`config.mk`:
```
export PLATFORM = ihp-sg13g2
export DESIGN_NAME = bludger_controller_flat
export DESIGN_NICKNAME = d
export VERILOG_FILES = /design/src/rtl/bludger_if.sv /design/src/rtl/bludger_controller.sv /design/src/flat_wrapper.sv
export SDC_FILE = /design/constraint.sdc
export NUM_CORES = 1
export LEC_CHECK = 0
export BUFFER_PORTS_ARGS = -buffer_cell sg13g2_buf_4
export CAP_MARGIN = 20
export CORE_MARGIN = 35
export CORE_UTILIZATION = 60
export CTS_CLUSTER_SIZE = 5
export DETAILED_ROUTE_END_ITERATION = 7
export MAX_ROUTING_LAYER = Metal4
export PLACE_DENSITY = 0.9
export SLEW_MARGIN = 15
export SYNTH_ARGS = -nofsm -noshare
export SYNTH_HDL_FRONTEND = slang
export SYNTH_SLANG_ARGS = --single-unit
```
`constraint.sdc`:
```
create_clock -name clk -period 3.5 [get_ports clk]
set_input_delay 0.525 -clock clk [delete_from_list [all_inputs] [get_ports clk]]
set_output_delay 0.525 -clock clk [all_outputs]
set_load 0.005 [all_outputs]
```
`src/rtl/bludger_if.sv`:
```
// bludger_if: game datapath bundle between the ball controller and its neighbours
interface bludger_if;
  logic       serve_button;
  logic [9:0] team1_ver_pos;
  logic [9:0] team2_ver_pos;
  logic [9:0] ball_x;
  logic [9:0] ball_y;
  logic [3:0] team1_score;
  logic [3:0] team2_score;
  logic       goal;
  logic       game_over;
  logic [2:0] state;
  modport master (
    output serve_button, team1_ver_pos, team2_ver_pos,
    input  ball_x, ball_y, team1_score, team2_score, goal, game_over, state
  );
  modport slave (
    input  serve_button, team1_ver_pos, team2_ver_pos,
    output ball_x, ball_y, team1_score, team2_score, goal, game_over, state
  );
endinterface

```
`src/rtl/bludger_controller.sv`:
```
// bludger_controller: ball motion, bounces, goals, scores and serve/play/goal/over sequencing
module bludger_controller #(
  parameter int SCREEN_W      = 640,
  parameter int SCREEN_H      = 480,
  parameter int BALL_RADIUS   = 8,
  parameter int PLAYER_RADIUS = 35,
  parameter int TEAM1_HOR_POS = 100,
  parameter int TEAM2_HOR_POS = 540,
  parameter int STEP_PERIOD   = 100000,
  parameter int SERVE_DELAY   = 60,
  parameter int WIN_SCORE     = 7
) (
  input logic clk,
  input logic rst_n,
  bludger_if.slave bus
);
  typedef enum logic [2:0] {IDLE, SERVE, PLAY, GOAL, OVER} state_t;
  localparam int SW = (STEP_PERIOD > 1) ? $clog2(STEP_PERIOD) : 1;
  localparam int DW = $clog2(SERVE_DELAY + 1);
  localparam logic [9:0] CX   = 10'(SCREEN_W / 2);
  localparam logic [9:0] CY   = 10'(SCREEN_H / 2);
  localparam logic [9:0] HIT1 = 10'(TEAM1_HOR_POS + PLAYER_RADIUS + BALL_RADIUS);
  localparam logic [9:0] HIT2 = 10'(TEAM2_HOR_POS - PLAYER_RADIUS - BALL_RADIUS);
  localparam logic [9:0] LO   = 10'(BALL_RADIUS);
  localparam logic [9:0] GR   = 10'(SCREEN_W - 1 - BALL_RADIUS);
  localparam logic [9:0] YB   = 10'(SCREEN_H - 1 - BALL_RADIUS);
  state_t st;
  logic [SW-1:0] scnt;
  logic [DW-1:0] dcnt;
  logic dx_neg, dy_neg, nx_neg, ny_neg;
  logic tick, delay_done, hit1, hit2, goal_l, goal_r, won;
  logic signed [10:0] d1, d2, a1, a2;
  always_comb begin
    tick       = scnt == SW'(STEP_PERIOD - 1);
    delay_done = tick && dcnt == DW'(SERVE_DELAY - 1);
    d1         = $signed({1'b0, bus.ball_y}) - $signed({1'b0, bus.team1_ver_pos});
    d2         = $signed({1'b0, bus.ball_y}) - $signed({1'b0, bus.team2_ver_pos});
    a1         = d1 < 0 ? -d1 : d1;
    a2         = d2 < 0 ? -d2 : d2;
    hit1       = dx_neg && bus.ball_x == HIT1 && a1 <= $signed(11'(PLAYER_RADIUS));
    hit2       = !dx_neg && bus.ball_x == HIT2 && a2 <= $signed(11'(PLAYER_RADIUS));
    goal_l     = dx_neg && !hit1 && bus.ball_x == LO;
    goal_r     = !dx_neg && !hit2 && bus.ball_x == GR;
    nx_neg     = hit1 ? 1'b0 : hit2 ? 1'b1 : dx_neg;
    ny_neg     = (dy_neg && bus.ball_y == LO) ? 1'b0 : (!dy_neg && bus.ball_y == YB) ? 1'b1 : dy_neg;
    won        = bus.team1_score == 4'(WIN_SCORE) || bus.team2_score == 4'(WIN_SCORE);
  end
  assign bus.state = st;
  always_ff @(posedge clk) begin
    if (!rst_n) begin
      st              <= IDLE;
      scnt            <= '0;
      dcnt            <= '0;
      dx_neg          <= 1'b0;
      dy_neg          <= 1'b0;
      bus.ball_x      <= CX;
      bus.ball_y      <= CY;
      bus.team1_score <= '0;
      bus.team2_score <= '0;
      bus.goal        <= 1'b0;
      bus.game_over   <= 1'b0;
    end else begin
      scnt     <= tick ? '0 : scnt + 1'b1;
      bus.goal <= 1'b0;
      case (st)
        IDLE: if (bus.serve_button) begin
          st   <= SERVE;
          dcnt <= '0;
        end
        SERVE: if (tick) begin
          dcnt <= delay_done ? '0 : dcnt + 1'b1;
          st   <= delay_done ? PLAY : SERVE;
        end
        PLAY: if (tick) begin
          if (goal_l || goal_r) begin
            st              <= GOAL;
            dcnt            <= '0;
            bus.goal        <= 1'b1;
            bus.team1_score <= bus.team1_score + 4'(goal_r);
            bus.team2_score <= bus.team2_score + 4'(goal_l);
            dx_neg          <= goal_r;
          end else begin
            dx_neg     <= nx_neg;
            dy_neg     <= ny_neg;
            bus.ball_x <= nx_neg ? bus.ball_x - 1'b1 : bus.ball_x + 1'b1;
            bus.ball_y <= ny_neg ? bus.ball_y - 1'b1 : bus.ball_y + 1'b1;
          end
        end
        GOAL: if (tick) begin
          dcnt <= delay_done ? '0 : dcnt + 1'b1;
          if (delay_done) begin
            st            <= won ? OVER : SERVE;
            bus.game_over <= won;
            dy_neg        <= won ? dy_neg : 1'b0;
            bus.ball_x    <= won ? bus.ball_x : CX;
            bus.ball_y    <= won ? bus.ball_y : CY;
          end
        end
        OVER: if (bus.serve_button) begin
          st              <= SERVE;
          dcnt            <= '0;
          dx_neg          <= 1'b0;
          dy_neg          <= 1'b0;
          bus.ball_x      <= CX;
          bus.ball_y      <= CY;
          bus.team1_score <= '0;
          bus.team2_score <= '0;
          bus.game_over   <= 1'b0;
        end
        default: st <= IDLE;
      endcase
    end
  end
endmodule
```
`src/flat_wrapper.sv`:
```
// flat-port wrapper written by rule: the top's interface ports become plain ports
module bludger_controller_flat 
#(
  parameter int SCREEN_W      = 640,
  parameter int SCREEN_H      = 480,
  parameter int BALL_RADIUS   = 8,
  parameter int PLAYER_RADIUS = 35,
  parameter int TEAM1_HOR_POS = 100,
  parameter int TEAM2_HOR_POS = 540,
  parameter int STEP_PERIOD   = 100000,
  parameter int SERVE_DELAY   = 60,
  parameter int WIN_SCORE     = 7
)
  (clk, rst_n, bus_serve_button, bus_team1_ver_pos, bus_team2_ver_pos, bus_ball_x, bus_ball_y, bus_team1_score, bus_team2_score, bus_goal, bus_game_over, bus_state);
  bludger_if bus_i ();
  input logic clk;
  input logic rst_n;
  input wire logic [$bits(bus_i.serve_button)-1:0] bus_serve_button;
  input wire logic [$bits(bus_i.team1_ver_pos)-1:0] bus_team1_ver_pos;
  input wire logic [$bits(bus_i.team2_ver_pos)-1:0] bus_team2_ver_pos;
  output wire logic [$bits(bus_i.ball_x)-1:0] bus_ball_x;
  output wire logic [$bits(bus_i.ball_y)-1:0] bus_ball_y;
  output wire logic [$bits(bus_i.team1_score)-1:0] bus_team1_score;
  output wire logic [$bits(bus_i.team2_score)-1:0] bus_team2_score;
  output wire logic [$bits(bus_i.goal)-1:0] bus_goal;
  output wire logic [$bits(bus_i.game_over)-1:0] bus_game_over;
  output wire logic [$bits(bus_i.state)-1:0] bus_state;
  assign bus_i.serve_button = bus_serve_button;
  assign bus_i.team1_ver_pos = bus_team1_ver_pos;
  assign bus_i.team2_ver_pos = bus_team2_ver_pos;
  assign bus_ball_x = bus_i.ball_x;
  assign bus_ball_y = bus_i.ball_y;
  assign bus_team1_score = bus_i.team1_score;
  assign bus_team2_score = bus_i.team2_score;
  assign bus_goal = bus_i.goal;
  assign bus_game_over = bus_i.game_over;
  assign bus_state = bus_i.state;
  bludger_controller #(.SCREEN_W(SCREEN_W), .SCREEN_H(SCREEN_H), .BALL_RADIUS(BALL_RADIUS), .PLAYER_RADIUS(PLAYER_RADIUS), .TEAM1_HOR_POS(TEAM1_HOR_POS), .TEAM2_HOR_POS(TEAM2_HOR_POS), .STEP_PERIOD(STEP_PERIOD), .SERVE_DELAY(SERVE_DELAY), .WIN_SCORE(WIN_SCORE)) u_core (.clk(clk), .rst_n(rst_n), .bus(bus_i));
endmodule
```
`ihp-sg13g2_excerpts/config.mk`:
```
# Some lines of ihp-sg13g2/config.mk
# The design's config.mk overrides what is set with ?=.
export DONT_USE_CELLS += \
sg13g2_lgcp_1 \
sg13g2_sighold \
sg13g2_slgcp_1 \
sg13g2_dfrbp_2
export CORE_MARGIN ?= 17.5
export PLACE_DENSITY ?= 0.65
export MIN_ROUTING_LAYER    ?= Metal2
export MAX_ROUTING_LAYER    ?= Metal5
```
`ihp-sg13g2_excerpts/tech.lef`:
```
# Some lines of ihp-sg13g2/lef/sg13g2_tech.lef
LAYER Metal1
  TYPE ROUTING ;
  DIRECTION HORIZONTAL ;
  PITCH 0.42 ;
  WIDTH 0.16 ;
END Metal1
LAYER Metal2
  TYPE ROUTING ;
  DIRECTION VERTICAL ;
  PITCH 0.48 ;
  WIDTH 0.20 ;
END Metal2
LAYER Metal3
  TYPE ROUTING ;
  DIRECTION HORIZONTAL ;
  PITCH 0.42 ;
  WIDTH 0.20 ;
END Metal3
LAYER Metal4
  TYPE ROUTING ;
  DIRECTION VERTICAL ;
  PITCH 0.48 ;
  WIDTH 0.20 ;
END Metal4
LAYER Metal5
  TYPE ROUTING ;
  DIRECTION HORIZONTAL ;
  PITCH 0.42 ;
  WIDTH 0.20 ;
END Metal5
# Some lines of ihp-sg13g2/lef/sg13g2_stdcell.lef
SITE CoreSite
  CLASS CORE ;
  SIZE 0.48 BY 3.78 ;
END CoreSite
```
`ihp-sg13g2_excerpts/setRC.tcl`:
```
# Some lines of ihp-sg13g2/setRC.tcl
# kohm/um and pF/um, for estimates until the routed wires are extracted.
set_layer_rc -layer Metal2 -resistance 2.53519E-03 -capacitance 1.69121E-04
set_layer_rc -layer Metal3 -resistance 1.54329E-03 -capacitance 1.82832E-04
set_layer_rc -layer Metal4 -resistance 6.31424E-04 -capacitance 1.66454E-04
set_layer_rc -layer Metal5 -resistance 6.84051E-04 -capacitance 8.57431E-05
set_wire_rc -signal -resistance 2.07259E-03 -capacitance 1.73072E-04
set_wire_rc -clock -resistance 2.48603E-03 -capacitance 1.44812E-04
```
`ihp-sg13g2_excerpts/cells.lib`:
```
/* An excerpt, not the whole library; the values are those that the flow read. It holds, for a
   selection of cell families, the type with the most total area after synthesis of the first run.
   Some cells of the worst setup path after layout of the first run are included. Delay tables are
   given for some arcs of that path. Of an arc's conditions, only those that set its delay on the
   path are kept. The other tables are samples, cut to their first index points. Everything else is
   left out. */
/* ihp-sg13g2/lib/sg13g2_stdcell_typ_1p20V_25C.lib */
library (sg13g2_stdcell_typ_1p20V_25C) {
  delay_model : table_lookup;
  capacitive_load_unit (1,pf);
  leakage_power_unit : "1pW";
  time_unit : "1ns";
  voltage_unit : "1V";
  input_threshold_pct_fall : 50;
  input_threshold_pct_rise : 50;
  nom_temperature : 25;
  nom_voltage : 1.2;
  output_threshold_pct_fall : 50;
  output_threshold_pct_rise : 50;
  slew_lower_threshold_pct_fall : 20;
  slew_lower_threshold_pct_rise : 20;
  slew_upper_threshold_pct_fall : 80;
  slew_upper_threshold_pct_rise : 80;
  operating_conditions (sg13g2_stdcell_typ_1p20V_25C) {
    process : 1;
    temperature : 25;
    voltage : 1.2;
  }
  lu_table_template (TIMING_DELAY_7x7ds1) {
    variable_1 : input_net_transition;
    variable_2 : total_output_net_capacitance;
  }
  power_lut_template (passive_POWER_7x1ds1) {
    variable_1 : input_transition_time;
  }
  cell (sg13g2_a21o_2) {
    area : 14.5152;
    pin (X) {
      direction : "output";
      function : "((A1*A2)+B1)";
      timing () {
        related_pin : "A2";
        timing_sense : positive_unate;
        timing_type : combinational;
        when : "!B1";
        cell_rise (TIMING_DELAY_7x7ds1) {
          index_1 ("0.0186, 0.0966, 0.174, 0.3294, 0.6408, 1.263, 2.5074");
          index_2 ("0.001, 0.0468, 0.078, 0.1296, 0.216, 0.36, 0.6");
          values ( \
            "0.0900747, 0.167416, 0.211549, 0.283616, 0.403707, 0.603208, 0.934935", \
            "0.124156, 0.202096, 0.246234, 0.318293, 0.438209, 0.637695, 0.969691", \
            "0.149722, 0.229063, 0.273381, 0.345436, 0.465369, 0.66495, 0.996824", \
            "0.188454, 0.271042, 0.315094, 0.387195, 0.507055, 0.706463, 1.0386", \
            "0.245533, 0.334261, 0.378575, 0.450272, 0.570085, 0.769418, 1.10161", \
            "0.321702, 0.424072, 0.469333, 0.54099, 0.65999, 0.859163, 1.19016", \
            "0.418851, 0.542019, 0.590278, 0.66265, 0.783008, 0.982274, 1.31298" \
          );
        }
      }
    }
    pin (A1) {
      direction : "input";
      capacitance : 0.00289873;
    }
    pin (A2) {
      direction : "input";
      capacitance : 0.00289238;
    }
    pin (B1) {
      direction : "input";
      capacitance : 0.00274853;
    }
  }
  cell (sg13g2_a21oi_1) {
    area : 9.072;
    cell_leakage_power : 114.477;
    pin (Y) {
      direction : "output";
      function : "!((A1*A2)+B1)";
    }
    pin (A1) {
      direction : "input";
      capacitance : 0.00301392;
    }
    pin (A2) {
      direction : "input";
      capacitance : 0.00304949;
    }
    pin (B1) {
      direction : "input";
      capacitance : 0.00287829;
    }
  }
  cell (sg13g2_dfrbpq_1) {
    area : 48.9888;
    cell_leakage_power : 510.516;
    pin (Q) {
      direction : "output";
      function : "IQ";
    }
    pin (CLK) {
      direction : "input";
      capacitance : 0.00276968;
      internal_power () {
        rise_power (passive_POWER_7x1ds1) {
          index_1 ("0.0186, 0.0966");
          values ( \
            "0.0110468, 0.0106605" \
          );
        }
      }
    }
    pin (D) {
      direction : "input";
      capacitance : 0.00141962;
    }
    pin (RESET_B) {
      direction : "input";
      capacitance : 0.00508666;
    }
    ff (IQ,IQN) {
      clear : "RESET_B'";
      clocked_on : "CLK";
      next_state : "D";
    }
  }
  cell (sg13g2_nand2_1) {
    area : 7.2576;
    cell_leakage_power : 81.2456;
    pin (Y) {
      direction : "output";
      function : "!(A*B)";
    }
    pin (A) {
      direction : "input";
      capacitance : 0.00288593;
    }
    pin (B) {
      direction : "input";
      capacitance : 0.00297812;
    }
  }
  cell (sg13g2_nand4_1) {
    area : 10.8864;
    pin (Y) {
      direction : "output";
      function : "!(A*B*C*D)";
      timing () {
        related_pin : "A";
        timing_sense : negative_unate;
        timing_type : combinational;
        cell_fall (TIMING_DELAY_7x7ds1) {
          index_1 ("0.0186, 0.0966, 0.174, 0.3294, 0.6408, 1.263, 2.5074");
          index_2 ("0.001, 0.0234, 0.039, 0.0648, 0.108, 0.18, 0.3");
          values ( \
            "0.0571422, 0.23621, 0.358715, 0.560983, 0.899797, 1.46363, 2.40448", \
            "0.0832838, 0.269501, 0.392465, 0.595222, 0.934148, 1.49842, 2.43911", \
            "0.101703, 0.302745, 0.426483, 0.629321, 0.968394, 1.53301, 2.47339", \
            "0.128065, 0.362824, 0.492718, 0.69756, 1.03638, 1.60097, 2.54196", \
            "0.166688, 0.458366, 0.607765, 0.829731, 1.17673, 1.74079, 2.68016", \
            "0.222943, 0.598115, 0.783269, 1.04512, 1.43144, 2.02012, 2.9652", \
            "0.306275, 0.798252, 1.03454, 1.36326, 1.83016, 2.50546, 3.51282" \
          );
        }
      }
    }
    pin (A) {
      direction : "input";
      capacitance : 0.00287103;
    }
    pin (B) {
      direction : "input";
      capacitance : 0.00301034;
    }
    pin (C) {
      direction : "input";
      capacitance : 0.00302907;
    }
    pin (D) {
      direction : "input";
      capacitance : 0.00299934;
    }
  }
  cell (sg13g2_nor2_1) {
    area : 7.2576;
    cell_leakage_power : 82.9235;
    pin (Y) {
      direction : "output";
      function : "!(A+B)";
      timing () {
        related_pin : "A";
        timing_sense : negative_unate;
        timing_type : combinational;
        cell_fall (TIMING_DELAY_7x7ds1) {
          index_1 ("0.0186, 0.0966, 0.174, 0.3294, 0.6408, 1.263, 2.5074");
          index_2 ("0.001, 0.0234, 0.039, 0.0648, 0.108, 0.18, 0.3");
          values ( \
            "0.025147, 0.0766595, 0.111257, 0.168277, 0.263659, 0.422567, 0.687349", \
            "0.0514367, 0.123247, 0.160424, 0.218452, 0.313842, 0.472716, 0.7375", \
            "0.0665129, 0.158645, 0.202051, 0.265063, 0.362905, 0.521918, 0.786488", \
            "0.0866908, 0.21205, 0.267323, 0.343777, 0.45335, 0.618683, 0.883989", \
            "0.113926, 0.290583, 0.365769, 0.466, 0.602317, 0.793894, 1.07699", \
            "0.148626, 0.400171, 0.507214, 0.64446, 0.829718, 1.07396, 1.41199", \
            "0.191444, 0.541828, 0.697173, 0.897456, 1.15292, 1.49153, 1.93182" \
          );
        }
      }
    }
    pin (A) {
      direction : "input";
      capacitance : 0.00304068;
    }
    pin (B) {
      direction : "input";
      capacitance : 0.00291906;
    }
  }
  cell (sg13g2_o21ai_1) {
    area : 9.072;
    cell_leakage_power : 126.64;
    pin (Y) {
      direction : "output";
      function : "!((A1+A2)*B1)";
    }
    pin (A1) {
      direction : "input";
      capacitance : 0.00337155;
    }
    pin (A2) {
      direction : "input";
      capacitance : 0.0033406;
    }
    pin (B1) {
      direction : "input";
      capacitance : 0.00320963;
    }
  }
}
```
== After elaboration in Yosys (flattened, before gate mapping) ==
Index checks and enable logic that the tools add are counted.
Storage, ports and cells
  flip-flop bits (word level): 58
  bits in latches: 0
  bits in writable memories: 0
  bits in read-only memories: 0
  input bits: 23
  output and inout port bits: 33
  word-level logic and storage cells: 142
  memories: 0
Operators by class
  add/sub/neg operators: 12
  multiply operators: 0
  div/mod/pow operators: 0
  $lt $le $gt $ge: 4
  equality and inequality tests: 24
  shifts and indexed selects: 0
  multiplexer cells: 58
  bitwise gates (word level): 1
  reductions and logical operators: 32
Operator list (number)
  10-bit two-way mux: 14
  10-bit one-hot mux with 3 select lines: 2
  6-bit two-way mux: 5
  11-bit by 7-bit <= comparator with 1-bit output, second input constant: 2
  11-bit by 1-bit < comparator with 1-bit output, second input constant: 2
  11-bit two-way mux: 2
  11-bit negator: 2
  10-bit by 10-bit subtractor with 11-bit output: 2
  3-bit two-way mux: 7
  10-bit by 1-bit adder with 10-bit output, second input constant: 2
  10-bit by 4-bit equality test with 1-bit output, second input constant: 2
  10-bit by 9-bit equality test with 1-bit output, second input constant: 2
  4-bit two-way mux: 5
  10-bit by 1-bit subtractor with 10-bit output, second input constant: 2
  6-bit one-hot mux with 3 select lines: 1
  17-bit by 1-bit adder with 17-bit output, second input constant: 1
  17-bit equality test, second input constant: 1
  4-bit one-hot mux with 2 select lines: 2
  1-bit two-way mux: 15
  2-bit by 1-bit != test with 1-bit output, second input constant: 7
  3-bit one-hot mux with 4 select lines: 1
  1-bit logical AND: 11
  10-bit equality test, second input constant: 1
  10-bit by 8-bit equality test with 1-bit output, second input constant: 1
  23 further kinds: 39

== Depth between registers and ports, before layout ==
Gate-level depths: netlist of the first run.
  depth after elaboration: 12
  gate-level depth with buffers: 18
  gate-level depth less buffers: 13

== Worst setup path before layout of the first run ==
Ideal clock, no wire load.
  kind: input -> register
  start: input bus_team2_ver_pos[1]
  end: register u_core.bus.ball_x[2] (netlist name)
  library setup time: 0.127 ns
  arrival: 2.365 ns
  required time: 3.373 ns
  setup slack: 1.008 ns
  stages on the path: 16
  buffers on the path: 3
  path through: nand2b_2 > a221oi_1 > o21ai_1 > a221oi_1 > nor2_1 > or4_1 > buf_4 > nand3_1 > nand4_1 > nor4_2 > a21o_2 > buf_8 > buf_16 > and2_2 > a221oi_1 > o21ai_1
Between the ends
  cells in the longest elaborated chain, start to end: 11
  elaborated cells between the ends (all ways): 18
  classes of those cells: add/sub: 2; order compare: 2; eq/ne: 1; mux: 7; reduce/logical: 6
Ends and longest elaborated chain
  start: declaration: RTL line flat_wrapper.sv:20  | input wire logic [$bits(bus_i.team2_ver_pos)-1:0] bus_team2_ver_pos;
  10-bit by 10-bit subtractor with 11-bit output (*): RTL line bludger_controller.sv:37  | d2 = $signed({1'b0, bus.ball_y}) - $signed({1'b0, bus.team2_ver_pos});
  11-bit negator / 11-bit by 1-bit < comparator with 1-bit output (equally long branches): RTL line bludger_controller.sv:39  | a2 = d2 < 0 ? -d2 : d2;
  11-bit two-way mux (*): RTL line bludger_controller.sv:39
  11-bit by 7-bit <= comparator with 1-bit output (*): RTL line bludger_controller.sv:41  | hit2 = !dx_neg && bus.ball_x == HIT2 && a2 <= $signed(11'(PLAYER_RADIUS));
  1-bit logical AND (*): RTL line bludger_controller.sv:41
  1-bit two-way mux / 1-bit zero test (equally long branches): RTL line bludger_controller.sv:44, bludger_controller.sv:43
  1-bit two-way mux / 1-bit logical AND (equally long branches): RTL line bludger_controller.sv:44, bludger_controller.sv:43
  10-bit two-way mux / 1-bit logical AND (equally long branches): RTL line bludger_controller.sv:85, bludger_controller.sv:43
  10-bit two-way mux / 1-bit logical OR (equally long branches): RTL line bludger_controller.sv:75  | if (goal_l || goal_r) begin
  10-bit two-way mux / 2-bit != test (equally long branches)
  10-bit one-hot mux with 3 select lines / 7-bit AND reduction (equally long branches)
Mark *: on every way between the ends. The rest lies on a longest branch, timed or not. The select of a mux whose other input is x is not followed.
A chain may end at the register's enable or synchronous reset.

== Worst setup path in the final report of the first run ==
  start: register u_core.bus.ball_y[0] (netlist name)
  end: register u_core.bus.ball_x[2] (netlist name)
Between the ends
  cells in the longest elaborated chain, start to end: 11
  elaborated cells between the ends (all ways): 27
  classes of those cells: add/sub: 4; order compare: 4; eq/ne: 1; mux: 8; reduce/logical: 10
Ends and longest elaborated chain
  10-bit by 10-bit subtractor with 11-bit output, on equally long branches: RTL line bludger_controller.sv:37, bludger_controller.sv:36
  11-bit negator (tied with other cells): RTL line bludger_controller.sv:39
  11-bit two-way mux, on equally long branches: RTL line bludger_controller.sv:39, bludger_controller.sv:38
  11-bit by 7-bit <= comparator with 1-bit output, on equally long branches: RTL line bludger_controller.sv:41, bludger_controller.sv:40
  1-bit logical AND, on equally long branches: RTL line bludger_controller.sv:41, bludger_controller.sv:40
  1-bit two-way mux (tied with other cells) (2 in series): RTL line bludger_controller.sv:44  | nx_neg = hit1 ? 1'b0 : hit2 ? 1'b1 : dx_neg;
  10-bit two-way mux (tied with other cells): RTL line bludger_controller.sv:85  | bus.ball_x <= nx_neg ? bus.ball_x - 1'b1 : bus.ball_x + 1'b1;
  10-bit two-way mux / 1-bit logical OR (equally long branches): RTL line bludger_controller.sv:75
  10-bit two-way mux / 2-bit != test (equally long branches)
  10-bit one-hot mux with 3 select lines / 7-bit AND reduction (equally long branches)
Parallel ways exist; a longest one is shown, timed or not. The select of a mux whose other input is x is not followed.

== Use of the excerpt's cells after synthesis of the first run ==
Instances and area
  dfrbpq_1: number 58, area of all instances 2841.4 um2
  nor2_1: number 110, area of all instances 798.3 um2
  a21oi_1: number 64, area of all instances 580.6 um2
  nand2_1: number 74, area of all instances 537.1 um2
  o21ai_1: number 48, area of all instances 435.5 um2
  nand4_1: number 15, area of all instances 163.3 um2
  a21o_2: number 1, area of all instances 14.5 um2
  other types (31): number 412, area of all instances 4364.9 um2
  total: number 782, area of all instances 9735.5 um2

== Worst setup path after layout of the first run, arc by arc ==
With extracted wires. A load is pins plus wire; the timer also models wire resistance, so a delay can differ from the table's value at that load.
Start of the path
  kind: register -> register
  clock arrival at the launching flip-flop: 0.3257 ns
Arcs
  dfrbpq_1: pins CLK -> Q, transitions rise -> rise, input wire delay 0.0000 ns, input slew 0.0298 ns, fanout 4, load 0.0171 pF, cell delay 0.2086 ns
  buf_1: pins A -> X, transitions rise -> rise, input wire delay 0.0001 ns, input slew 0.0773 ns, fanout 6, load 0.0253 pF, cell delay 0.1459 ns
  nor2b_1: pins A -> Y, transitions rise -> fall, input wire delay 0.0004 ns, input slew 0.1093 ns, fanout 2, load 0.0089 pF, cell delay 0.0733 ns
  a221oi_1: pins B2 -> Y, transitions fall -> rise, input wire delay 0.0001 ns, input slew 0.0502 ns, fanout 4, load 0.0157 pF, cell delay 0.2507 ns
  o21ai_1: pins A2 -> Y, transitions rise -> fall, input wire delay 0.0002 ns, input slew 0.2539 ns, fanout 3, load 0.0143 pF, cell delay 0.1653 ns
  a221oi_1: pins B2 -> Y, transitions fall -> rise, input wire delay 0.0002 ns, input slew 0.1208 ns, fanout 4, load 0.0195 pF, cell delay 0.3104 ns
  nor2_1: pins A -> Y, transitions rise -> fall, input wire delay 0.0003 ns, input slew 0.3004 ns, fanout 1, load 0.0065 pF, cell delay 0.1120 ns
  or4_1: pins B -> X, transitions fall -> fall, input wire delay 0.0001 ns, input slew 0.0767 ns, fanout 6, load 0.0280 pF, cell delay 0.3000 ns
  nand3_1: pins B -> Y, transitions fall -> rise, input wire delay 0.0006 ns, input slew 0.1173 ns, fanout 1, load 0.0087 pF, cell delay 0.0901 ns
  nand4_1: pins A -> Y, transitions rise -> fall, input wire delay 0.0001 ns, input slew 0.0670 ns, fanout 1, load 0.0066 pF, cell delay 0.1195 ns
  nor4_2: pins B -> Y, transitions fall -> rise, input wire delay 0.0001 ns, input slew 0.1111 ns, fanout 1, load 0.0082 pF, cell delay 0.1781 ns
  a21o_2: pins A2 -> X, transitions rise -> rise, input wire delay 0.0001 ns, input slew 0.1309 ns, fanout 6, load 0.0255 pF, cell delay 0.1773 ns
  buf_1: pins A -> X, transitions rise -> rise, input wire delay 0.0004 ns, input slew 0.0704 ns, fanout 8, load 0.0416 pF, cell delay 0.1884 ns
  and2_2: pins A -> X, transitions rise -> rise, input wire delay 0.0003 ns, input slew 0.1748 ns, fanout 3, load 0.0141 pF, cell delay 0.1677 ns
  a221oi_1: pins B2 -> Y, transitions rise -> fall, input wire delay 0.0002 ns, input slew 0.0504 ns, fanout 1, load 0.0057 pF, cell delay 0.0825 ns
  o21ai_1: pins A1 -> Y, transitions fall -> rise, input wire delay 0.0001 ns, input slew 0.0934 ns, fanout 1, load 0.0036 pF, cell delay 0.1127 ns
End of the path
  arrival: 3.0113 ns
  required time: 3.6961 ns
  setup slack: 0.6848 ns

==> flow_metrics.py, run 1 <==
metrics = {
    "outcome": {
        "run_status": "complete, but fails checks",
        "failing_checks": "fanout limit",
    },
    "clock_tree": {
        "cts_inserted_buffers": 17,
        "clock_sink_count": 58,
        "clk_pin_slew_worst_paths_ns": 0.03,
        "cts_tree": "done",
        "clk_tree_root_cell": "sg13g2_buf_4",
        "max-clock-path-buffers": 2,
        "worst_skew_pair.late_latency_ns": 0.33,
        "postCtsSetupBuffers": 0,
        "hold_buffers": 0,
        "clock_tree.htree_level_count": 4,
        "resized_cells_post_cts": 0,
    },
    "synth": {
        "synth_top_cell_by_area": "sg13g2_dfrbpq_1",
        "synthMuxAreaShare": 0.0281,
        "main_combinational_cell_family_by_area_after_synthesis": "simple AND/OR/NAND/NOR gates",
        "synth-compound-area-share": 0.163,
        "post_synth_xor_area_fraction": 0.0552,
        "synthSimpleGateAreaFrac": 0.390,
        "part_of_the_yosys_area_used_for_sequential_elements": 0.292,
        "synth_area_sq_um": 9740,
        "synth_warnings": 1,
        "yosys.cell_count.top_type": "sg13g2_nor2_1",
        "yosys_most_used_dff": "sg13g2_dfrbpq_1",
        "postSynthCellCount": 782,
        "syn-mean-instance-area_sq_um": 12.5,
        "ys_ff_latch": 58,
        "yosys-top-cells-area": "sg13g2_dfrbpq_1, sg13g2_nor2_1, sg13g2_a21oi_1, sg13g2_nand2_1, sg13g2_o21ai_1",
        "netlist-cell-type-count": 38,
        "ys_top_cells_by_count": "sg13g2_nor2_1, sg13g2_nand2_1, sg13g2_a21oi_1",
        "synthDominantCellAreaShare": 0.292,
    },
    "floorplan": {
        "floorplan.initialDensity": 0.633,
        "num_rows": 32,
        "num_tap_cells": 0,
        "floorplan.io_pins": 56,
        "die_w_um": 197,
        "die_area_sq_um": 39000,
        "core_area_sq_um": 15400,
        "chipHeight_um": 197,
    },
    "setup_path": {
        "startpoint_type": "flip-flop",
        "data_arrival_at_the_endpoint_of_the_critical_path_ns": 3.01,
        "critical_path_cell_count": 15,
        "setup.worst_path.end_class": "flip-flop",
        "critical_path_required_ns": 3.70,
        "worstSetupStartpoint": "u_core.bus.ball_y[0]",
        "cp_common_cell": "sg13g2_a221oi_1",
        "critPathMaxFanout": 8,
        "timing.setup.critical_path_class": "flip-flop to flip-flop",
        "timing.critical_path.max_delay_family": "compound AO/OA/AOI/OAI gates",
        "startpoint_of_the_most_critical_register_to_register_path": "u_core.bus.ball_y[0]",
        "timing.critical_path.cells": "buf_1, nor2b_1, a221oi_1, o21ai_1, a221oi_1, nor2_1, or4_1, nand3_1, nand4_1, nor4_2, a21o_2, buf_1, and2_2, a221oi_1, o21ai_1",
        "total_buffers_and_inverters_traversed_by_the_critical_path": 2,
        "critPathMaxStageDelay_ns": 0.31,
        "ff2ff_path_depth": 15,
        "timing.critical_path.slowest_stage_cell": "sg13g2_a221oi_1",
    },
    "timing": {
        "timing.setup.tns_ns": 0,
        "finalSetupViolCount": 0,
        "timing_worst_slew_pin_value_ns": 0.394,
        "maxSlewViolCount": 0,
        "maxClockFrequency_ghz": 0.355,
        "fanout_violations": 1,
        "final_hold_violation_count": 0,
        "finalClockSkew_ns": 0.00600,
        "final_min_period_over_clock_period": 0.804,
        "min_period_ns": 2.82,
        "timing.max_slew.rel_slack": 0.843,
        "rsz_0062_raised_after_global_routing": "no",
    },
    "detailed_routing": {
        "postRouteAntennaNets": 0,
        "wl_per_cell_um": 24.9,
        "wl_mm": 22.4,
        "number_of_remaining_drc_errors": 0,
        "drt_first_pass_iters": 7,
        "detail_route.vias_per_cell": 6.65,
        "drt_iter0_markers": 557,
        "via_count": 5995,
    },
    "global_route": {
        "grt_use_total": 0.104,
        "metal3_usage": 0.106,
        "first_global_vias": 5539,
        "grt_use_metal4": 0.00500,
        "grt.busiest_layer": "Metal2",
        "maximum_number_of_pins_on_one_net_before_global_route_repair": 17,
        "grt_antenna_before_repair": 0,
        "grt_pass1_wl_mm": 35.5,
        "grt_use_metal2": 0.201,
        "grt.overflow.total": 0,
    },
    "run": {
        "cap_violations": 0,
    },
    "finish": {
        "area_occupied_by_multi_input_gates_sq_um": 6200,
        "ff_latch_area_sq_um": 2840,
        "antennaDiodeCount": 0,
        "drive_gt1_frac": 0.0898,
        "layout-area-overhead-vs-synth_pct": 14.7,
        "fillerInstances": 756,
        "layoutNonFillerInstCount": 902,
        "final_stage_net_count": 921,
    },
    "power": {
        "p_total_mw": 1.60,
        "cellPowerDensity_nw_per_um2": 143,
        "leakage_nw": 321,
        "ir_drop_v": 0.00248,
    },
    "placement": {
        "numPlacedInstances": 879,
        "port_buffers": 55,
        "dp_hpwl_mm": 17.9,
        "gp_congestion": 0.612,
    },
    "hold_path": {
        "worstHoldPathCells": 1,
        "worstHoldPathType": "flip-flop to flip-flop",
        "timing.hold.worst.start": "u_core.scnt[0]",
    },
}
-- final timing paths --
check,endpoint,slack [ns]
worst max-delay path,u_core.bus.ball_x[2],0.68
worst min-delay path,u_core.scnt[0],0.31
worst max register to register,u_core.bus.ball_x[2],0.68
worst min register to register,u_core.scnt[0],0.31
-- sequential cells by signal (all words and copies together), names as in the netlist --
register                cells
u_core.bus.game_over        1
u_core.bus.team1_score      4
u_core.dcnt                 6
u_core.bus.ball_x          10
u_core.dy_neg               1
u_core.bus.state            3
u_core.bus.goal             1
u_core.scnt                17
u_core.bus.ball_y          10
u_core.bus.team2_score      4
u_core.dx_neg               1
-- final cells by class --
| type | count | area share |
|---|---|---|
| Multi-Input combinational cell | 634 | 0.555 |
| Clock buffer | 17 | 0.0351 |
| Tie cell | 58 | 0.0377 |
| Clock inverter | 6 | 0.00293 |
| Sequential cell | 58 | 0.255 |
| Timing Repair Buffer | 97 | 0.0988 |
| Inverter | 32 | 0.0156 |
-- per-layer routing --
| layer | up-vias | routed length (um) |
|---|---|---|
| Metal4 | 0 | 1730 |
| Metal2 | 2695 | 11700 |
| Metal3 | 368 | 8970 |
| Metal1 | 2932 | - |
| Metal5 | - | 0 |
-- power breakdown --
part / internal, mW / switching, mW
clock network: 0.349 / 0.197
registers: 0.897 / 0.00676
logic: 0.0640 / 0.0851
-- cell families after synthesis --
kind of cell           count (synthesis)
AO/OA/AOI/OAI                        157
XOR/XNOR                              37
buffers and inverters                 89
flip-flops                            58
multiplexers                          14
other                                  1
AND/OR/NAND/NOR                      426
-- per-stage QoR --
step,cell area [sq um],hold slack [ns],utilization,setup WS (ns)
2_1_floorplan,10100,0.270,-,1.01
3_3_place_gp,10700,0.287,0.698,0.584
3_5_place_dp,10700,0.309,0.698,0.474
4_1_cts,11200,0.318,0.726,0.742
5_1_grt,11200,0.336,0.726,0.484
6_report,11200,0.313,0.726,0.685
-- placed cells by master (no fill, tap or decap), types with 5 or more instances in the layout --
cell             synthesis  layout
sg13g2_nor2_1          110     110
sg13g2_nand2_1          74      74
sg13g2_a21oi_1          64      64
sg13g2_dfrbpq_1         58      58
sg13g2_tiehi             1      58
sg13g2_buf_4             2      56
sg13g2_o21ai_1          48      48
sg13g2_nand3_1          42      42
sg13g2_buf_1            44      42
sg13g2_inv_1            32      38
sg13g2_nand2b_1         35      35
sg13g2_nor3_1           31      31
sg13g2_nor2b_1          30      30
sg13g2_xnor2_1          22      22
sg13g2_nor4_1           21      21
sg13g2_and2_1           16      16
sg13g2_buf_8             2      16
sg13g2_nand4_1          15      15
sg13g2_a22oi_1          15      15
sg13g2_a221oi_1         15      15
sg13g2_xor2_1           15      15
sg13g2_a21o_1           14      14
sg13g2_mux2_1           13      13
sg13g2_or2_1            10      10
sg13g2_and3_1           10      10
sg13g2_or4_1             9       9
sg13g2_nand3b_1          6       6
sg13g2_and4_1            5       5
No activity file was read; power rests on OpenSTA's default activity.
==> run 2, diff against run 1 <==
--- a/config.mk
+++ b/config.mk
@@ -5,6 +5,7 @@
 export SDC_FILE = /design/constraint.sdc
 export NUM_CORES = 1
 export LEC_CHECK = 0
+export ABC_AREA = 1
 export BUFFER_PORTS_ARGS = -buffer_cell sg13g2_buf_4
 export CAP_MARGIN = 20
 export CORE_MARGIN = 35
@@ -12,7 +13,7 @@
 export CTS_CLUSTER_SIZE = 5
 export DETAILED_ROUTE_END_ITERATION = 7
 export MAX_ROUTING_LAYER = Metal4
-export PLACE_DENSITY = 0.9
+export PLACE_DENSITY = 0.91
 export SLEW_MARGIN = 15
 export SYNTH_ARGS = -nofsm -noshare
 export SYNTH_HDL_FRONTEND = slang
==> constraint.sdc (replaced) <==
create_clock -name clk -period 2.93 [get_ports clk]
set_input_delay 0.4395 -clock clk [delete_from_list [all_inputs] [get_ports clk]]
set_output_delay 0.4395 -clock clk [all_outputs]
set_load 0.005 [all_outputs]
==> run 2 against run 1 <==
  * The run still ends with fanout limit unresolved
  * Via count shrank 16%
  * Final area shrank 6.6%
  * Highest routed layer unchanged
  * Routed wire length shrank 16%
  * Clock skew shrank 0.0017 ns
  * Fmax shrank 3.1%
  * Combinational power grew to 3.4 times the previous value
  * Critical path depth grew 17
  * Sequential share of layout area grew 1.9 points
  * Register-to-register slack lost 0.66 ns
  * Sequential power grew 28%
  * Utilization grew 5.3 points
==> flow_metrics.py, run 2 <==
metrics = {
    "outcome": {
        "run_status": "complete, but fails checks",
        "failing_checks": "fanout limit",
    },
    "finish": {
        "antennaDiodeCount": 0,
        "reg.largest.list": "u_core.scnt (17), u_core.bus.ball_x (10), u_core.bus.ball_y (10)",
        "layout-area-overhead-vs-synth_pct": 24.1,
        "biggest_register": "u_core.scnt",
        "layout_common_cells": "sg13g2_nand2_1, sg13g2_inv_1, sg13g2_nor2_1",
        "layoutNonFillerInstCount": 876,
        "largest_reg_flops": 17,
        "final_common_cell": "sg13g2_nand2_1",
        "final_stage_net_count": 895,
        "drive_gt1_frac": 0.171,
        "fin_util": 0.779,
    },
    "synth": {
        "postSynthCellCount": 691,
        "ys_top_cells_by_count": "sg13g2_nand2_1, sg13g2_inv_1, sg13g2_nor2_1",
        "synth_top_cell_by_area": "sg13g2_dfrbpq_1",
        "syn-mean-instance-area_sq_um": 12.2,
        "synth_warnings": 1,
        "part_of_the_yosys_area_used_for_sequential_elements": 0.338,
        "yosys-top-cells-area": "sg13g2_dfrbpq_1, sg13g2_nand2_1, sg13g2_xnor2_1, sg13g2_nor2_1, sg13g2_inv_1",
        "synth_area_sq_um": 8400,
        "yosys_most_used_dff": "sg13g2_dfrbpq_1",
        "netlist-cell-type-count": 33,
        "synthDominantCellAreaShare": 0.338,
        "ys_ff_latch": 58,
        "yosys.cell_count.top_type": "sg13g2_nand2_1",
    },
    "timing": {
        "finalClockSkew_ns": 0.00434,
        "fanout_violations": 1,
        "maxClockFrequency_ghz": 0.344,
        "finalSetupViolCount": 0,
        "maxSlewViolCount": 0,
        "timing.max_slew.rel_slack": 0.864,
        "timing.setup.tns_ns": 0,
        "final_hold_violation_count": 0,
        "final_min_period_over_clock_period": 0.992,
        "rsz_0062_raised_after_global_routing": "yes",
        "timing_worst_slew_pin_value_ns": 0.340,
        "min_period_ns": 2.91,
    },
    "detailed_routing": {
        "wl_metal4_mm": 1.34,
        "postRouteAntennaNets": 0,
        "wl_mm": 18.9,
        "wl_per_cell_um": 21.6,
        "drt_first_pass_iters": 5,
        "number_of_remaining_drc_errors": 0,
        "wl_metal3_mm": 7.35,
        "detail_route.vias_per_cell": 5.73,
        "route.layer.metal2.wl_mm": 10.3,
        "drt_iter0_markers": 304,
        "via_count": 5023,
    },
    "setup_path": {
        "critical_path_required_ns": 3.14,
        "startpoint_type": "flip-flop",
        "ff2ff_path_depth": 32,
        "critPathMaxStageDelay_ns": 0.23,
        "timing.critical_path.slowest_stage_cell": "sg13g2_dfrbpq_2",
        "data_arrival_at_the_endpoint_of_the_critical_path_ns": 3.11,
        "critPathMaxFanout": 6,
        "total_buffers_and_inverters_traversed_by_the_critical_path": 3,
        "timing.critical_path.max_delay_family": "simple AND/OR/NAND/NOR gates",
        "timing.setup.critical_path_class": "flip-flop to flip-flop",
        "critical_path_cell_count": 32,
        "setup.worst_path.end_class": "flip-flop",
        "cp_common_cell": "sg13g2_nand2_2",
    },
    "power": {
        "p_total_mw": 2.32,
        "leakage_nw": 256,
        "cellPowerDensity_nw_per_um2": 223,
        "ir_drop_v": 0.00553,
    },
    "clock_tree": {
        "clk_pin_slew_worst_paths_ns": 0.03,
        "clk_tree_root_cell": "sg13g2_buf_4",
        "cts_tree": "done",
        "worst_skew_pair.late_latency_ns": 0.33,
        "cts_inserted_buffers": 17,
        "clock_sink_count": 58,
        "hold_buffers": 0,
        "clock_tree.htree_level_count": 4,
        "max-clock-path-buffers": 2,
    },
    "placement": {
        "numPlacedInstances": 825,
        "gp_congestion": 0.642,
        "dp_hpwl_mm": 14.7,
        "port_buffers": 55,
    },
    "global_route": {
        "grt.overflow.total": 0,
        "grt_antenna_before_repair": 0,
        "maximum_number_of_pins_on_one_net_before_global_route_repair": 17,
        "first_global_vias": 4615,
        "grt_pass1_wl_mm": 28.5,
        "grt_use_total": 0.0920,
    },
    "hold_path": {
        "worstHoldPathCells": 1,
        "worstHoldPathType": "flip-flop to flip-flop",
    },
    "floorplan": {
        "floorplan.io_pins": 56,
        "floorplan.initialDensity": 0.627,
        "chipHeight_um": 188,
        "die_area_sq_um": 35500,
        "num_tap_cells": 0,
        "die_w_um": 188,
        "num_rows": 30,
        "core_area_sq_um": 13400,
    },
    "run": {
        "cap_violations": 0,
    },
}
run 2: cell count changes after synthesis, moves of 15 or more:
cell | previous run | this run
sg13g2_a21oi_1 | 64 | 40
sg13g2_a221oi_1 | 15 | 0
sg13g2_buf_1 | 44 | 9
sg13g2_inv_1 | 32 | 93
sg13g2_nand2_1 | 74 | 115
sg13g2_nand2_2 | 1 | 36
sg13g2_nor2_1 | 110 | 81
sg13g2_nor2b_1 | 30 | 11
sg13g2_xnor2_1 | 22 | 44
run 2: stage by stage:
step / hold slack [ns] / worst slack (ns) / instance area, sq um
floorplan: 0.246 / 0.241 / 8810
global placement: 0.257 / 0.0183 / 9700
detailed placement: 0.271 / -0.149 / 9700
CTS: 0.278 / 0.00981 / 10100
global route: 0.279 / -0.230 / 10400
finish: 0.278 / 0.0248 / 10400
run 2: routing by layer:
layer / GRT usage / share of wire / vias up
Metal3: 0.0965 / 0.39 / 227
Metal1: - / - / 2565
Metal4: 0.00278 / 0.071 / 0
Metal2: 0.176 / 0.54 / 2231
Metal5: - / 0 / -
run 2: path summary, 6_finish.rpt:
kind                        startpoint  slack [ns]                    to
hold / removal          u_core.scnt[0]        0.28        u_core.scnt[0]
setup / recovery  u_core.bus.ball_y[2]        0.02  u_core.bus.ball_x[9]
setup reg to reg  u_core.bus.ball_y[2]        0.02  u_core.bus.ball_x[9]
hold reg to reg         u_core.scnt[0]        0.28        u_core.scnt[0]
run 2: cell families after synthesis:
family          after synthesis  share of synthesized area
simple gates                380                      0.385
buf+inv                     119                     0.0985
compound gates               86                     0.0965
flops                        58                      0.338
xor+xnor                     47                     0.0812
other cells                   1                   0.000864
run 2: area by class of cell:
class	instances	area [sq um]
repair buffers	125	1380
inverters	99	581
clock buffers	17	392
flip-flops and latches	58	2850
multi-input cells	513	4770
fillers	578	2960
tie cells	58	421
clock inverters	6	32.7
run 2: what timing repair did:
action,CTS,global route
endpoints found under the setup margin,0,30
gates resized for setup,0,22
setup buffers,0,28
run 2: power breakdown:
part | internal [mW] | switching, mW
registers | 1.12 | 0.0369
logic | 0.198 | 0.310
clock network | 0.417 | 0.240
total | 1.74 | 0.587
run 2: worst register-to-register path: cells and delay by family, from the launching register on:
family	cells	stage delay, ns
xor gates and xnor gates	2	0.29
and+or+nand+nor	25	1.85
AOI/OAI and AO/OA	2	0.11
buffers and inverters	3	0.27
DFF	1	0.23
==> run 3, diff against run 2 <==
--- a/config.mk
+++ b/config.mk
@@ -8,12 +8,14 @@
 export ABC_AREA = 1
 export BUFFER_PORTS_ARGS = -buffer_cell sg13g2_buf_4
 export CAP_MARGIN = 20
+export CELL_PAD_IN_SITES_DETAIL_PLACEMENT = 1
+export CELL_PAD_IN_SITES_GLOBAL_PLACEMENT = 2
 export CORE_MARGIN = 35
-export CORE_UTILIZATION = 60
+export CORE_UTILIZATION = 37
 export CTS_CLUSTER_SIZE = 5
 export DETAILED_ROUTE_END_ITERATION = 7
 export MAX_ROUTING_LAYER = Metal4
-export PLACE_DENSITY = 0.91
+export PLACE_DENSITY = 0.92
 export SLEW_MARGIN = 15
 export SYNTH_ARGS = -nofsm -noshare
 export SYNTH_HDL_FRONTEND = slang
==> run 3 against run 2 <==
  * The run still ends with fanout limit unresolved
  * Largest power group unchanged
  * Highest routed layer unchanged
  * Flip-flop and latch count stayed put
  * Clock power rose by 74%
  * Critical endpoint unchanged
  * Global-route usage is 1.4 points lower
==> flow_metrics.py, run 3 (synthesis gave the netlist of run 2 again) <==
metrics = {
    "outcome": {
        "run_status": "complete, but fails checks",
        "failing_checks": "fanout limit",
    },
    "setup_path": {
        "critPathMaxFanout": 5,
        "data_arrival_at_the_endpoint_of_the_critical_path_ns": 3.01,
        "startpoint_type": "flip-flop",
        "cp_common_cell": "sg13g2_nand2_2",
        "critPathMaxStageDelay_ns": 0.24,
        "timing.setup.critical_path_class": "flip-flop to flip-flop",
        "critical_path_required_ns": 3.10,
        "setup.worst_path.end_class": "flip-flop",
        "timing.critical_path.slowest_stage_cell": "sg13g2_dfrbpq_2",
    },
    "global_route": {
        "maximum_number_of_pins_on_one_net_before_global_route_repair": 17,
        "grt_use_metal2": 0.152,
        "grt.busiest_layer": "Metal2",
        "first_global_vias": 5054,
        "metal3_usage": 0.0815,
        "grt_use_total": 0.0782,
        "grt_antenna_before_repair": 0,
        "grt_pass1_wl_mm": 32.4,
        "grt_use_metal4": 0.000357,
        "grt.overflow.total": 0,
    },
    "timing": {
        "fanout_violations": 1,
        "finalSetupViolCount": 0,
        "final_hold_violation_count": 0,
        "finalClockSkew_ns": 0.0102,
        "min_period_ns": 2.84,
        "maxClockFrequency_ghz": 0.352,
        "maxSlewViolCount": 0,
        "timing_worst_slew_pin_value_ns": 0.278,
        "rsz_0062_raised_after_global_routing": "yes",
        "timing.max_slew.rel_slack": 0.889,
        "final_min_period_over_clock_period": 0.969,
        "final.hold.worst_slack_ns": 0.268,
    },
    "power": {
        "p_seq_frac": 0.406,
        "cellPowerDensity_nw_per_um2": 260,
        "power.share.switching": 0.238,
        "comb_pwr_share": 0.196,
        "share_clk_of_total_power": 0.398,
        "p_total_mw": 2.86,
        "p_int_mw": 2.17,
        "switchingPower_mw": 0.680,
        "ir_drop_v": 0.00422,
        "leakage_nw": 659,
    },
    "clock_tree": {
        "worst_skew_pair.late_latency_ns": 0.30,
        "cts_tree": "done",
        "clock_tree.htree_level_count": 4,
        "clk_tree_root_cell": "sg13g2_buf_8",
        "cts_inserted_buffers": 17,
        "hold_buffers": 0,
        "clock_sink_count": 58,
        "clk_pin_slew_worst_paths_ns": 0.03,
        "max-clock-path-buffers": 2,
    },
    "finish": {
        "reg.largest.list": "u_core.scnt (17), u_core.bus.ball_x (10), u_core.bus.ball_y (10)",
        "final_area_sq_um": 11000,
        "layout-area-overhead-vs-synth_pct": 30.8,
        "antennaDiodeCount": 0,
        "fin_util": 0.496,
        "layout_common_cells": "sg13g2_nand2_1, sg13g2_inv_1, sg13g2_nor2_1",
        "biggest_register": "u_core.scnt",
        "largest_reg_flops": 17,
        "final_common_cell": "sg13g2_nand2_1",
        "final_stage_net_count": 909,
        "drive_gt1_frac": 0.199,
    },
    "placement": {
        "gp_congestion": 0.631,
        "port_buffers": 55,
        "post_dp_area_sq_um": 9820,
        "dp_hpwl_mm": 16.9,
    },
    "detailed_routing": {
        "wl_metal4_um": 682,
        "drt_iter0_markers": 215,
        "via_count": 4855,
        "route.layer.metal2.wl_mm": 12.3,
        "wl_metal3_mm": 8.37,
        "wl_per_cell_um": 24.0,
        "postRouteAntennaNets": 0,
        "detail_route.vias_per_cell": 5.46,
        "number_of_remaining_drc_errors": 0,
        "drt_first_pass_iters": 4,
        "wl_mm": 21.4,
    },
    "floorplan": {
        "chipHeight_um": 221,
        "die_area_sq_um": 48700,
        "die_w_um": 221,
        "core_area_sq_um": 22100,
        "floorplan.initialDensity": 0.379,
        "num_tap_cells": 0,
        "num_rows": 39,
        "floorplan.io_pins": 56,
    },
    "hold_path": {
        "worstHoldPathType": "flip-flop to flip-flop",
    },
    "run": {
        "cap_violations": 0,
    },
}
==> run 3: cell types whose count changed in the layout (fill, tap and decap cells not counted), sizes merged <==
| cell | previous run | this run |
|---|---|---|
| buf | 142 | 156 |
==> run 3: critical path, delay by kind of cell, from the launching register on <==
kind | cells | cell delay [ns]
xor gates and xnor gates | 1 | 0.12
and+or+nand+nor | 31 | 2.04
DFF | 1 | 0.24
buffers and inverters | 3 | 0.24
AOI/OAI and AO/OA | 2 | 0.10
==> run 3: power groups by stage <==
stage                     sequential, mW  clock [mW]  combinational [mW]
final                               1.16        1.14               0.560
after global routing                1.16        1.19               0.624
after CTS                           1.16        1.15               0.536
after detailed placement            1.17           0               0.532
after global placement              1.17           0               0.510
after floorplan                     1.15           0               0.324
==> run 3: metrics by stage <==
step | setup WS [ns] | TNS [ns] | instances
4_1_cts | 0.00540 | 0 | 862
3_3_place_gp | -0.0609 | -0.102 | 839
5_1_grt | -0.175 | -0.581 | 890
3_5_place_dp | -0.243 | -1.67 | 839
6_report | 0.0899 | 0 | 890
2_1_floorplan | 0.241 | 0 | 748
==> run 3: timing repair <==
| item | in CTS | in global routing |
|---|---|---|
| setup buffers | 0 | 28 |
| setup endpoints to repair | 2 | 25 |
| gates resized for setup | 4 | 41 |
| endpoints found under the hold margin | 0 | 0 |
| pin swaps | 2 | 15 |
==> run 3: layout make-up <==
| cell class | instances | area (sq um) |
|---|---|---|
| Clock inverter | 6 | 32.7 |
| Clock buffer | 17 | 749 |
| Multi-Input combinational cell | 513 | 4850 |
| Fill cell | 1677 | 11200 |
| Tie cell | 58 | 421 |
| Sequential cell | 58 | 2850 |
| Timing Repair Buffer | 139 | 1500 |
| Inverter | 99 | 577 |
==> run 3: worst paths after layout <==
| check | start | endpoint | slack [ns] | cells after the start |
|---|---|---|---|---|
| min | u_core.scnt[0] | u_core.scnt[0] | 0.27 | 1 |
| max | u_core.bus.ball_y[1] | u_core.bus.ball_x[9] | 0.09 | 37 |
| min reg2reg | u_core.scnt[0] | u_core.scnt[0] | 0.27 | 1 |
| max reg2reg | u_core.bus.ball_y[1] | u_core.bus.ball_x[9] | 0.09 | 37 |
==> run 3: metal layers <==
metal   up-vias  part of all wire
Metal1     2578                 -
Metal2     2177              0.58
Metal3      100              0.39
Metal4        0             0.032
Metal5        -                 0
